$ cat config.mk
export PLATFORM = ihp-sg13g2
export DESIGN_NAME = ddr3_lane_dm_tx_ctrl
export DESIGN_NICKNAME = d
export VERILOG_FILES = /design/src/rtl/ddr3_lane_dm_tx_ctrl.sv
export SDC_FILE = /design/constraint.sdc
export NUM_CORES = 1
export LEC_CHECK = 0
export BUFFER_PORTS_ARGS = -buffer_cell sg13g2_buf_2
export CAP_MARGIN = 0
export CORE_MARGIN = 17
export CORE_UTILIZATION = 59
export DETAILED_ROUTE_END_ITERATION = 6
export PLACE_DENSITY_LB_ADDON = 0.1
export SYNTH_ARGS = -nofsm -noshare
export SYNTH_HDL_FRONTEND = slang
export SYNTH_SLANG_ARGS = --single-unit
$ cat constraint.sdc
create_clock -name FAB_CLK -period 2.3 [get_ports FAB_CLK]
set_clock_uncertainty 0.05 [all_clocks]
set_input_delay 0.23 -clock FAB_CLK [delete_from_list [all_inputs] [get_ports FAB_CLK]]
set_output_delay 0.23 -clock FAB_CLK [all_outputs]
set_load 0.02 [all_outputs]
$ cat src/rtl/ddr3_lane_dm_tx_ctrl.sv
// ddr3_lane_dm_tx_ctrl: DM lane write-mask/OE serializer feed and delay-line sequencer; DM_BURST_COUNT_EN adds BURST_CNT
module ddr3_lane_dm_tx_ctrl #(
  parameter int WRITE_LATENCY = 4,
  parameter int MOVE_GAP = 4
) (
  input  logic       FAB_CLK,
  input  logic       TX_SYNC_RST,
  input  logic       WR_VALID,
  output logic       WR_READY,
  input  logic [7:0] WR_MASK,
  input  logic       DLY_CMD_VALID,
  input  logic       DLY_CMD_LOAD,
  input  logic       DLY_CMD_DIR,
  input  logic [7:0] DLY_CMD_STEPS,
  output logic       DLY_BUSY,
  output logic       DLY_DONE,
  output logic       DLY_ERR,
  output logic [7:0] TX_DATA_0,
  output logic [3:0] OE_DATA_0,
  output logic       DELAY_LINE_MOVE_0,
  output logic       DELAY_LINE_DIRECTION_0,
  output logic       DELAY_LINE_LOAD_0,
`ifdef DM_BURST_COUNT_EN
  output logic [15:0] BURST_CNT,
`endif
  input  logic       DELAY_LINE_OUT_OF_RANGE_0
);
  typedef enum logic [2:0] {IDLE, LOAD, MOVE, GAP, DONE} state_t;
  state_t state, state_nxt;
  logic [7:0] rem;
  logic [3:0] gcnt;
  logic dir, tx_v, acc;
  logic [8:0] pipe [WRITE_LATENCY-1];
  logic [8:0] chain [WRITE_LATENCY];
  assign DLY_BUSY = state != IDLE;
  assign WR_READY = !DLY_BUSY && !TX_SYNC_RST;
  assign acc = WR_VALID && WR_READY;
  assign DLY_DONE = state == DONE;
  assign DELAY_LINE_MOVE_0 = state == MOVE;
  assign DELAY_LINE_LOAD_0 = state == LOAD;
  assign DELAY_LINE_DIRECTION_0 = dir;
  always_comb begin
    chain[0] = {acc, acc ? WR_MASK : 8'h00};
    for (int i = 1; i < WRITE_LATENCY; i++) chain[i] = pipe[i-1];
  end
  always_ff @(posedge FAB_CLK) begin
    if (TX_SYNC_RST) begin
      for (int i = 0; i < WRITE_LATENCY-1; i++) pipe[i] <= '0;
      tx_v <= 1'b0;
      TX_DATA_0 <= 8'h00;
      OE_DATA_0 <= 4'h0;
    end else begin
      for (int i = 0; i < WRITE_LATENCY-1; i++) pipe[i] <= chain[i];
      tx_v <= chain[WRITE_LATENCY-1][8];
      TX_DATA_0 <= chain[WRITE_LATENCY-1][7:0];
      OE_DATA_0 <= {4{chain[WRITE_LATENCY-1][8]}} | {chain[WRITE_LATENCY-2][8], 3'b000} | {3'b000, tx_v};
    end
  end
`ifdef DM_BURST_COUNT_EN
  always_ff @(posedge FAB_CLK) begin
    if (TX_SYNC_RST) BURST_CNT <= 16'h0000;
    else if (chain[WRITE_LATENCY-1][8] && BURST_CNT != 16'hFFFF) BURST_CNT <= BURST_CNT + 16'h0001;
  end
`endif
  always_comb begin
    state_nxt = state;
    case (state)
      IDLE: if (DLY_CMD_VALID) state_nxt = DLY_CMD_LOAD ? LOAD : (DLY_CMD_STEPS == 8'h00 ? DONE : MOVE);
      LOAD: state_nxt = DONE;
      MOVE: state_nxt = GAP;
      GAP:  state_nxt = DELAY_LINE_OUT_OF_RANGE_0 ? DONE : (gcnt != 4'h0 ? GAP : (rem != 8'h00 ? MOVE : DONE));
      DONE: state_nxt = IDLE;
      default: state_nxt = IDLE;
    endcase
  end
  always_ff @(posedge FAB_CLK) begin
    if (TX_SYNC_RST) begin
      state <= IDLE;
      rem <= 8'h00;
      gcnt <= 4'h0;
      dir <= 1'b0;
      DLY_ERR <= 1'b0;
    end else begin
      state <= state_nxt;
      if (state == IDLE && DLY_CMD_VALID) begin
        rem <= DLY_CMD_STEPS;
        dir <= DLY_CMD_DIR;
        DLY_ERR <= 1'b0;
      end
      if (state == MOVE) begin
        rem <= rem - 8'h01;
        gcnt <= 4'(MOVE_GAP - 2);
      end
      if (state == GAP) gcnt <= gcnt - 4'h1;
      if (state == GAP && DELAY_LINE_OUT_OF_RANGE_0) DLY_ERR <= 1'b1;
    end
  end
endmodule

$ cat ihp-sg13g2_excerpts/config.mk
# Some lines of ihp-sg13g2/config.mk
# The design's config.mk overrides what is set with ?=.
export DONT_USE_CELLS += \
sg13g2_lgcp_1 \
sg13g2_sighold \
sg13g2_slgcp_1 \
sg13g2_dfrbp_2
export MIN_ROUTING_LAYER    ?= Metal2
export MAX_ROUTING_LAYER    ?= Metal5
$ cat ihp-sg13g2_excerpts/tech.lef
# Some lines of ihp-sg13g2/lef/sg13g2_tech.lef
LAYER Metal1
  TYPE ROUTING ;
  DIRECTION HORIZONTAL ;
  PITCH 0.42 ;
  WIDTH 0.16 ;
END Metal1
LAYER Metal2
  TYPE ROUTING ;
  DIRECTION VERTICAL ;
  PITCH 0.48 ;
  WIDTH 0.20 ;
END Metal2
LAYER Metal3
  TYPE ROUTING ;
  DIRECTION HORIZONTAL ;
  PITCH 0.42 ;
  WIDTH 0.20 ;
END Metal3
LAYER Metal4
  TYPE ROUTING ;
  DIRECTION VERTICAL ;
  PITCH 0.48 ;
  WIDTH 0.20 ;
END Metal4
LAYER Metal5
  TYPE ROUTING ;
  DIRECTION HORIZONTAL ;
  PITCH 0.42 ;
  WIDTH 0.20 ;
END Metal5
# Some lines of ihp-sg13g2/lef/sg13g2_stdcell.lef
SITE CoreSite
  CLASS CORE ;
  SIZE 0.48 BY 3.78 ;
END CoreSite
$ cat ihp-sg13g2_excerpts/setRC.tcl
# Some lines of ihp-sg13g2/setRC.tcl
# Resistance in kohm and capacitance in pF, per um of wire. Final timing uses extracted values instead.
set_layer_rc -layer Metal2 -resistance 2.53519E-03 -capacitance 1.69121E-04
set_layer_rc -layer Metal3 -resistance 1.54329E-03 -capacitance 1.82832E-04
set_layer_rc -layer Metal4 -resistance 6.31424E-04 -capacitance 1.66454E-04
set_layer_rc -layer Metal5 -resistance 6.84051E-04 -capacitance 8.57431E-05
set_wire_rc -signal -resistance 2.07259E-03 -capacitance 1.73072E-04
set_wire_rc -clock -resistance 2.48603E-03 -capacitance 1.44812E-04
$ cat ihp-sg13g2_excerpts/cells.lib
/* An excerpt, not the whole library; the values are those that the flow read. Cells: for some kinds
   of gate, the type with the most instances after synthesis of run 1. It also covers part of the
   worst setup path after synthesis of run 1. Delay tables are given for some arcs of that path, cut
   to the rows and columns near its slews and loads. Of an arc's conditions, only those that set its
   delay on the path are kept. Further tables are examples, with their first few index points only.
   Everything else is left out. */
/* ihp-sg13g2/lib/sg13g2_stdcell_typ_1p20V_25C.lib */
library (sg13g2_stdcell_typ_1p20V_25C) {
  delay_model : table_lookup;
  capacitive_load_unit (1,pf);
  leakage_power_unit : "1pW";
  time_unit : "1ns";
  voltage_unit : "1V";
  input_threshold_pct_fall : 50;
  input_threshold_pct_rise : 50;
  nom_temperature : 25;
  nom_voltage : 1.2;
  output_threshold_pct_fall : 50;
  output_threshold_pct_rise : 50;
  slew_lower_threshold_pct_fall : 20;
  slew_lower_threshold_pct_rise : 20;
  slew_upper_threshold_pct_fall : 80;
  slew_upper_threshold_pct_rise : 80;
  operating_conditions (sg13g2_stdcell_typ_1p20V_25C) {
    process : 1;
    temperature : 25;
    voltage : 1.2;
  }
  lu_table_template (TIMING_DELAY_7x7ds1) {
    variable_1 : input_net_transition;
    variable_2 : total_output_net_capacitance;
  }
  power_lut_template (passive_POWER_7x1ds1) {
    variable_1 : input_transition_time;
  }
  cell (sg13g2_a21oi_1) {
    area : 9.072;
    cell_leakage_power : 114.477;
    pin (Y) {
      direction : "output";
      function : "!((A1*A2)+B1)";
    }
    pin (A1) {
      direction : "input";
      capacitance : 0.00301392;
    }
    pin (A2) {
      direction : "input";
      capacitance : 0.00304949;
    }
    pin (B1) {
      direction : "input";
      capacitance : 0.00287829;
    }
  }
  cell (sg13g2_a221oi_1) {
    area : 14.5152;
    pin (Y) {
      direction : "output";
      function : "!((A1*A2)+(B1*B2)+C1)";
      timing () {
        related_pin : "A1";
        timing_sense : negative_unate;
        timing_type : combinational;
        when : "(A2 * B1 * !B2 * !C1)";
        cell_rise (TIMING_DELAY_7x7ds1) {
          index_1 ("0.0186, 0.0966");
          index_2 ("0.001, 0.0234, 0.039");
          values ( \
            "0.10679, 0.30735, 0.444921", \
            "0.135137, 0.3378, 0.475713" \
          );
        }
      }
    }
    pin (A1) {
      direction : "input";
      capacitance : 0.00296655;
    }
    pin (A2) {
      direction : "input";
      capacitance : 0.00300247;
    }
    pin (B1) {
      direction : "input";
      capacitance : 0.00292453;
    }
    pin (B2) {
      direction : "input";
      capacitance : 0.00302059;
    }
    pin (C1) {
      direction : "input";
      capacitance : 0.0028559;
    }
  }
  cell (sg13g2_buf_4) {
    area : 14.5152;
    pin (X) {
      direction : "output";
      function : "A";
      timing () {
        related_pin : "A";
        timing_sense : positive_unate;
        timing_type : combinational;
        cell_fall (TIMING_DELAY_7x7ds1) {
          index_1 ("0.0186, 0.0966");
          index_2 ("0.001, 0.0936, 0.156");
          values ( \
            "0.0624446, 0.126646, 0.162059", \
            "0.0998451, 0.165055, 0.200625" \
          );
        }
      }
    }
    pin (A) {
      direction : "input";
      capacitance : 0.00370215;
    }
  }
  cell (sg13g2_dfrbpq_1) {
    area : 48.9888;
    cell_leakage_power : 510.516;
    pin (Q) {
      direction : "output";
      function : "IQ";
      timing () {
        related_pin : "CLK";
        timing_sense : non_unate;
        timing_type : rising_edge;
        cell_fall (TIMING_DELAY_7x7ds1) {
          index_1 ("0.0186, 0.0966");
          index_2 ("0.001, 0.0234");
          values ( \
            "0.154285, 0.209118", \
            "0.191894, 0.246853" \
          );
        }
      }
    }
    pin (CLK) {
      direction : "input";
      capacitance : 0.00276968;
      internal_power () {
        rise_power (passive_POWER_7x1ds1) {
          index_1 ("0.0186, 0.0966, 0.174");
          values ( \
            "0.0110468, 0.0106605, 0.0106869" \
          );
        }
      }
    }
    pin (D) {
      direction : "input";
      capacitance : 0.00141962;
    }
    pin (RESET_B) {
      direction : "input";
      capacitance : 0.00508666;
    }
    ff (IQ,IQN) {
      clear : "RESET_B'";
      clocked_on : "CLK";
      next_state : "D";
    }
  }
  cell (sg13g2_nand2b_2) {
    area : 14.5152;
    pin (Y) {
      direction : "output";
      function : "!(!A_N*B)";
      timing () {
        related_pin : "A_N";
        timing_sense : positive_unate;
        timing_type : combinational;
        cell_fall (TIMING_DELAY_7x7ds1) {
          index_1 ("0.0186, 0.0966, 0.174");
          index_2 ("0.001, 0.0468, 0.078");
          values ( \
            "0.0842136, 0.188233, 0.254974", \
            "0.122387, 0.226631, 0.293458", \
            "0.148539, 0.254066, 0.320917" \
          );
        }
      }
    }
    pin (A_N) {
      direction : "input";
      capacitance : 0.00219968;
    }
    pin (B) {
      direction : "input";
      capacitance : 0.00561566;
    }
  }
  cell (sg13g2_nor2_1) {
    area : 7.2576;
    pin (Y) {
      direction : "output";
      function : "!(A+B)";
      timing () {
        related_pin : "B";
        timing_sense : negative_unate;
        timing_type : combinational;
        cell_rise (TIMING_DELAY_7x7ds1) {
          index_1 ("0.0186, 0.0966");
          index_2 ("0.0234, 0.039");
          values ( \
            "0.167884, 0.257977", \
            "0.203188, 0.293381" \
          );
        }
      }
    }
    pin (A) {
      direction : "input";
      capacitance : 0.00304068;
    }
    pin (B) {
      direction : "input";
      capacitance : 0.00291906;
    }
  }
  cell (sg13g2_nor2b_1) {
    area : 9.072;
    cell_leakage_power : 130.258;
    pin (Y) {
      direction : "output";
      function : "!(A+!B_N)";
    }
    pin (A) {
      direction : "input";
      capacitance : 0.00292348;
    }
    pin (B_N) {
      direction : "input";
      capacitance : 0.00226593;
    }
  }
}
* Word-level counts from Yosys, hierarchy flattened
Memory sizes are Yosys's and may differ from the RTL's.
Index checks and enable logic that the tools add are counted.
Widths: inputs -> output; s select.
** Word-level totals
- Output and inout bits :: 19
- RAM bits :: 27
- Memories kept :: 1
- Logic and storage cells :: 55
- Register bits :: 30
- Input bits :: 23
** Memory list
- pipe :: words 3, bits a word 9, rd ports 3, clocked after memory_dff 0, wr ports 3, RTL line 33 : logic [8:0] pipe [WRITE_LATENCY-1];
** Operators by class
- Add/subtract/negate cells :: 2
- Reduce and logical (&&, ||, !) cells :: 14
- Equal/unequal tests :: 5
- Mux-type cells :: 20
- Bitwise logic cells :: 5
** Operator list (number)
- $mux 9 :: 3
- $mux 8 :: 3
- $mux 3 :: 6
- $pmux 3 s4 :: 1
- $logic_not 8->1 :: 1
- $mux 4 :: 2
- $reduce_bool 8->1 :: 1
- $sub 8x1->8 const B :: 1
- $eq 3x2->1 const B :: 2
- $reduce_bool 2->1 :: 3
- $mux 1 :: 5
- $logic_and 1x1->1 :: 4
- $or 4x1->4 :: 1
- $or 4x4->4 :: 1
- $reduce_bool 4->1 :: 1
- $sub 4x1->4 const B :: 1
- $eq 3x1->1 const B :: 1
- $eq 3x3->1 const B :: 1
- $logic_not 3->1 :: 1
- $or 1x1->1 :: 3
- $reduce_bool 3->1 :: 1
- $logic_not 1->1 :: 2
- $ne 2x2->1 const B :: 1

* Longest topological paths before layout
Gate-level depths: netlist of run 1.
- Depth in word-level cells :: 6
- Mapped depth :: 6
- Depth with buffers taken out :: 5

* Worst setup path before layout of run 1
OpenSTA, ideal clock, no wires.
- Path type :: flip-flop to flip-flop
- From :: register state[2]
- To :: register rem[5]
- Library setup time :: 0.138 ns
- Setup slack :: 1.230 ns
- Cell stages (with the launch flop) :: 6
- Arrival time :: 0.882 ns
- Buffers on the path :: 1
- Cells stage by stage :: dfrbpq_1 nand2b_2 buf_4 nor2_1 a21oi_1 a221oi_1
** RTL lines
- start: declaration :: RTL line 29 : state_t state, state_nxt;
- start signal: assignment :: RTL line 84 : state <= state_nxt;
- $eq 3x2->1 (*)
- net DELAY_LINE_MOVE_0 :: RTL line 20 : output logic DELAY_LINE_MOVE_0,
- $mux 8 or $reduce_bool 2->1 (tied branches)
- end signal: assignment :: RTL line 91 : rem <= rem - 8'h01;
- end: declaration :: RTL line 30 : logic [7:0] rem;
The timed path passes the listed nets; every way through them passes the cells marked *.
A chain may end at the register's enable or synchronous reset.

* Final worst setup path of run 1
- From :: register state[1]
- To :: output port DELAY_LINE_MOVE_0
** On the way
- Longest elaborated chain between the ends :: 1
** RTL lines
- $eq 3x2->1 :: RTL line 39 : assign DELAY_LINE_MOVE_0 = state == MOVE;
- end: declaration :: RTL line 20
Every way passes these cells.

* Cells and area after synthesis of run 1, for the excerpt's cell types
** Cells by type
- dfrbpq_1 :: number 55, total area 2694.4 um2
- nor2b_1 :: number 29, total area 263.1 um2
- a21oi_1 :: number 17, total area 154.2 um2
- nor2_1 :: number 8, total area 58.1 um2
- a221oi_1 :: number 5, total area 72.6 um2
- buf_4 :: number 1, total area 14.5 um2
- nand2b_2 :: number 1, total area 14.5 um2
- other types (23) :: number 92, total area 872.5 um2
- all cells :: number 208, total area 4143.8 um2

* Slew, load and delay along the worst setup path after synthesis of run 1
OpenSTA, ideal clock, no wires.
** Launch
- Path type :: flip-flop to flip-flop
- Clock arrival at the launching flip-flop :: 0.0000 ns
** Arcs
- dfrbpq_1 :: timing arc CLK to Q, transitions rise to fall, slew at the input 0.0000 ns, load capacitance 0.0161 pF, arc delay 0.1822 ns
- nand2b_2 :: timing arc A_N to Y, transitions fall to fall, slew at the input 0.0577 ns, load capacitance 0.0092 pF, arc delay 0.1220 ns
- buf_4 :: timing arc A to X, transitions fall to fall, slew at the input 0.0575 ns, load capacitance 0.0289 pF, arc delay 0.1006 ns
- nor2_1 :: timing arc B to Y, transitions fall to rise, slew at the input 0.0378 ns, load capacitance 0.0321 pF, arc delay 0.2268 ns
- a21oi_1 :: timing arc A1 to Y, transitions rise to fall, slew at the input 0.2775 ns, load capacitance 0.0030 pF, arc delay 0.1169 ns
- a221oi_1 :: timing arc A1 to Y, transitions fall to rise, slew at the input 0.0809 ns, load capacitance 0.0014 pF, arc delay 0.1331 ns
** End of the path
- Arrival time :: 0.8817 ns
- Data required time :: 2.1118 ns
- Setup slack :: 1.2301 ns

==> results_dict.tcl, run 1 <==
set metrics [dict create \
    num_rows 21 \
    clock-sinks 55 \
    synth.area.top_cells "dfrbpq_1, nor2b_1, a21oi_1" \
    remaining_drc_errors 0 \
    synth_top_area_share 0.650 \
    cts_buffers 9 \
    nets 337 \
    antennaDiodeCount 0 \
    dpl.hpwl_um 4730 \
    root_buffer "buf_4" \
    cts.htree.levels 3 \
    p_leak_nw 122 \
    io_buffers 41 \
    die_area_mm2 0.0139 \
    cts_setup_buffers 0 \
    synth_common_cells "dfrbpq_1, nor2b_1, a21oi_1, and2_1, inv_1" \
    core_area_mm2 0.00663 \
    cts_buffer_depth 2 \
    ant_nets 0 \
    ctsResizeCount 0 \
    syn2layout_area_growth_pct 21.1 \
    setup_ws_ps 878 \
    grt_pass1_wl_um 9690 \
    drtIter0Drc 64 \
    finalMaxSlewViolations 0 \
    fin_crit_ps 1420 \
    initial_core_util 0.625 \
    synthCells 208 \
    yosysWarningCount 2 \
    ys_seq_area_frac 0.650 \
    finalSetupViolCount 0 \
    wl_per_cell_um 18.6 \
    clock_latency_ps 230 \
    vias 1624 \
    crit_type "flop to primary output" \
    pin_count 42 \
    ctsHoldBuffers 0 \
    status "complete, no violations" \
    first_pass_iters 4 \
    tap_cells 0 \
    tightestPinTransition_ps 282 \
    setup_tns_ps 0 \
    drv_fanout 0 \
    overflow 0 \
    fp.dieW_um 118 \
    rsz0062_at_grt "false" \
    synth_top_area_cell "dfrbpq_1" \
    cts_tree "built" \
    synth_area_per_cell_um2 19.9 \
    avgViaCountPerCell 5.19 \
    min_path_type "input pin to flop" \
    drive_above_1_share 0.182 \
    powerDensity_mw_per_mm2 373 \
    place_congestion 0.487 \
    grt_max_degree 9 \
    hold_violations 0 \
    grt_usage 0.0624 \
    syn_area_mm2 0.00414 \
    clk_pin_slew_worst_paths_ps 50 \
    routed_wl_um 5830 \
    worstPathRequired_ps 2020 \
    post-route-period-util 0.618 \
    yosysMostFrequentCell "dfrbpq_1" \
    worstPathArrival_ps 1140 \
    startpoint_type "flop" \
    cp_max_fo 8 \
    synth_cell_types 30 \
    synth-main-ff-cell "dfrbpq_1" \
    grt_pass1_vias 1669 \
    slew_headroom 0.888 \
    timing.fmax_mhz 703 \
    antenna_found_initial 0 \
    endpoint_kind "primary output" \
    maxCapViolations 0 \
    die_y_um 118 \
    irDropWorstVdd_v 0.00268 \
    ys_ff_latch 55 \
    pre_cts_ws_ps 1050 \
]
registers in the layout, indices dropped and copies added, names as in the netlist:
name	flops
state	3
OE_DATA_0	3
rem	8
pipe	27
gcnt	4
DELAY_LINE_DIRECTION_0	1
TX_DATA_0	8
DLY_ERR	1
metrics by stage:
stage	hold slack (ps)	area, um2	utilization	total power [mW]	instances
floorplan	196	4540	-	1.51	262
global placement	199	4880	0.736	1.56	303
detailed placement	198	4880	0.736	1.57	303
CTS	87.4	5020	0.757	1.88	313
global route	75.5	5020	0.757	1.94	313
finish	100	5020	0.757	1.87	313
metal layers:
metal   vias to the layer above  routed length [um]  global-route usage
Metal1                      906                   -                   -
Metal2                      675                3040               0.159
Metal3                       40                2580              0.0985
Metal4                        3                 202                   0
Metal5                        -                  11                   0
cells in the final DEF, fill, tap and decap left out, types with 4 or more instances in the layout:
cell type and count:
a21oi_1 17, a221oi_1 5, a22oi_1 7, and2_1 12
buf_1 11, buf_2 41, buf_4 9, dfrbpq_1 55
inv_1 11, nand2_1 9, nand2b_1 4, nand3_1 5
nor2_1 8, nor2b_1 29, nor3_1 6, nor4_1 5
o21ai_1 8, tiehi 55
logic make-up (layout without fill, tap and decap cells):
group,Yosys count,in the layout,synth area share
simple gates,90,90,0.205
compound gates,39,39,0.0971
flops,55,55,0.650
buf+inv,22,73,0.0412
mux,1,1,0.00438
other cells,1,55,0.00175
where the power goes:
part | total [mW] | switching [mW] | internal, mW
clock network | 0.322 | 0.176 | 0.145
registers | 1.37 | 0.0214 | 1.35
logic | 0.179 | 0.107 | 0.0718
path summary, 6_finish.rpt:
check / slack [ps] / end / start / depth (start not counted)
min: 100 / pipe[0][1] / WR_MASK[1] / 2
min reg2reg: 210 / pipe[0][25] / pipe[0][16] / 1
max: 880 / DELAY_LINE_MOVE_0 / state[1] / 4
max reg2reg: 1000 / rem[5] / state[1] / 6
cell type report:
cell class / count / area [um2]
sequential: 55 / 2690
fill: 304 / 1610
multi-input combinational: 130 / 1270
timing repair buffer: 52 / 452
tie: 55 / 399
clock buffer: 9 / 131
inverter: 11 / 65.3
clock inverter: 1 / 5.44
critical path: stages, from the launching register on:
cell and delay [ps]:
dfrbpq_1 270, nand2b_2 140, buf_1 150, nor2_1 190, buf_2 160
Note: power is estimated with default switching activity, not from simulation.
==> inputs of run 2 (changes only) <==
- ABC_AREA: default -> 1
- CORE_UTILIZATION: 59 -> 49
- clock period: 2.3 -> 1.2 ns (I/O delays scaled with it)
==> results_dict.tcl, run 2 <==
set metrics [dict create \
    clock-sinks 55 \
    clock_latency_ps 230 \
    synth.area.top_cells "dfrbpq_1, nor2b_1, a21oi_1" \
    finalMaxSlewViolations 0 \
    layout_common_cells "tiehi, dfrbpq_1, buf_2, nor2b_1, inv_1" \
    ant_nets 0 \
    grt_pass1_wl_um 9420 \
    die_y_um 125 \
    placed_cell_area_mm2 0.00483 \
    cts_tree "built" \
    synth_area_per_cell_um2 19.1 \
    die_area_mm2 0.0156 \
    wl_per_cell_um 17.9 \
    avgViaCountPerCell 4.72 \
    first_pass_iters 4 \
    crit_type "flop to flop" \
    core_area_mm2 0.00785 \
    final_common_cell "tiehi" \
    crit_buf_inv 0 \
    cts_buffer_depth 2 \
    synthCells 212 \
    min_path_type "input pin to flop" \
    cts_buffers 9 \
    rsz0062_at_grt "true" \
    cp_common_cell "nand3_1" \
    overflow 0 \
    vias 1590 \
    root_buffer "buf_4" \
    status "complete, no violations" \
    largest_register_ffs 27 \
    synth-main-ff-cell "dfrbpq_1" \
    synth_top_area_share 0.667 \
    timing.fmax_mhz 865 \
    initial_core_util 0.515 \
    startpoint_type "flop" \
    critical_path.top_delay_family "simple AND/OR/NAND/NOR gates" \
    synth_common_cells "dfrbpq_1, nor2b_1, inv_1, a21oi_1, nor2_1" \
    tap_cells 0 \
    fin_util 0.664 \
    crit_chain "nor2_2 -> nand3_1 -> nor2b_2 -> nand3_1 -> nor2_1 -> nand2_1 -> a21oi_1" \
    pre_cts_ws_ps 59.6 \
    top_register "pipe" \
    pin_count 42 \
    worstPathArrival_ps 1210 \
    irDropWorstVdd_v 0.00661 \
    ys_ff_latch 55 \
    worstPathRequired_ps 1250 \
    num_rows 23 \
    synth_cell_types 27 \
    fin_crit_ps 1160 \
    drive_above_1_share 0.196 \
    synth_top_area_cell "dfrbpq_1" \
    p_leak_nw 189 \
    clk_pin_slew_worst_paths_ps 50 \
    setup_ws_ps 43.7 \
    ctsHoldBuffers 9 \
    finish.instance_area_mm2 0.00521 \
    ys_seq_area_frac 0.667 \
    tightestPinTransition_ps 174 \
    yosysWarningCount 2 \
    nets 361 \
    fp.dieW_um 125 \
    io_buffers 41 \
    p_total_mw 3.74 \
    grt_max_degree 9 \
    n_fill_cell 403 \
    remaining_drc_errors 0 \
    maxCapViolations 0 \
    finalSetupViolCount 0 \
    worst_path_max_delay_cell "dfrbpq_1" \
    hold_violations 0 \
    cp_max_fo 4 \
    reg.largest.list "pipe x27, TX_DATA_0 x8, rem x8" \
    cts.htree.levels 3 \
    yosysMostFrequentCell "dfrbpq_1" \
    grt_pass1_vias 1590 \
    drv_fanout 0 \
    syn2layout_area_growth_pct 28.9 \
    post-route-period-util 0.964 \
    dpl.hpwl_um 4570 \
    antennaDiodeCount 0 \
    slowest_delay_ps 210 \
    slew_headroom 0.930 \
    antenna_found_initial 0 \
    endpoint_kind "flop" \
    routed_wl_um 6040 \
    drtIter0Drc 63 \
    grt_usage 0.0556 \
    powerDensity_mw_per_mm2 718 \
    syn_area_mm2 0.00404 \
    place_congestion 0.455 \
]
[run 2: cell type report]
| type | instances | area, um2 | share of cell area |
|---|---|---|---|
| Inverter | 21 | 118 | 0.0226 |
| Sequential cell | 55 | 2700 | 0.518 |
| Clock inverter | 1 | 5.44 | 0.00105 |
| Multi-Input combinational cell | 128 | 1170 | 0.225 |
| Timing Repair Buffer | 68 | 684 | 0.131 |
| Tie cell | 55 | 399 | 0.0767 |
| Clock buffer | 9 | 131 | 0.0251 |
[run 2: layer usage]
metal   vias to the layer above  global-route usage  wire length (um)  share of wire
Metal1                      921                   -                 -              -
Metal2                      645               0.150              3450           0.57
Metal3                       24              0.0811              2470           0.41
Metal4                        0                   0               115          0.019
Metal5                        -                   0                 0              0
[run 2: metrics by stage]
stage	instances	hold slack, ps	setup TNS, ps
final	337	15.3	0
after global routing	337	-0.640	-45.4
after CTS	330	8.16	0
after detailed placement	311	199	0
after global placement	311	198	0
after floorplan	266	134	0
[run 2: logic make-up after synthesis]
logic type / count (synthesis) / synth area share
simple gates: 94 / 0.206
buf+inv: 28 / 0.0418
xor+xnor: 2 / 0.00718
flops: 55 / 0.667
other cells: 1 / 0.00180
compound gates: 32 / 0.0763
[run 2: worst paths after layout]
kind / from / end / slack [ps] / cells past startpoint
hold reg to reg: pipe[0][8] / pipe[0][17] / 210 / 1
setup / recovery: rem[0] / state[2] / 40 / 7
hold / removal: TX_SYNC_RST / gcnt[1] / 20 / 2
setup reg to reg: rem[0] / state[2] / 40 / 7
[run 2: timing repair]
item	4_1_cts	5_1_grt
hold endpoints to repair	9	1
gates resized for setup	3	6
setup buffers	0	7
pin swaps	1	3
endpoints found under the setup margin	1	11
[run 2: power breakdown]
group | internal (mW) | switching (mW)
clock network | 0.279 | 0.357
logic | 0.202 | 0.256
registers | 2.61 | 0.0372
total | 3.09 | 0.650
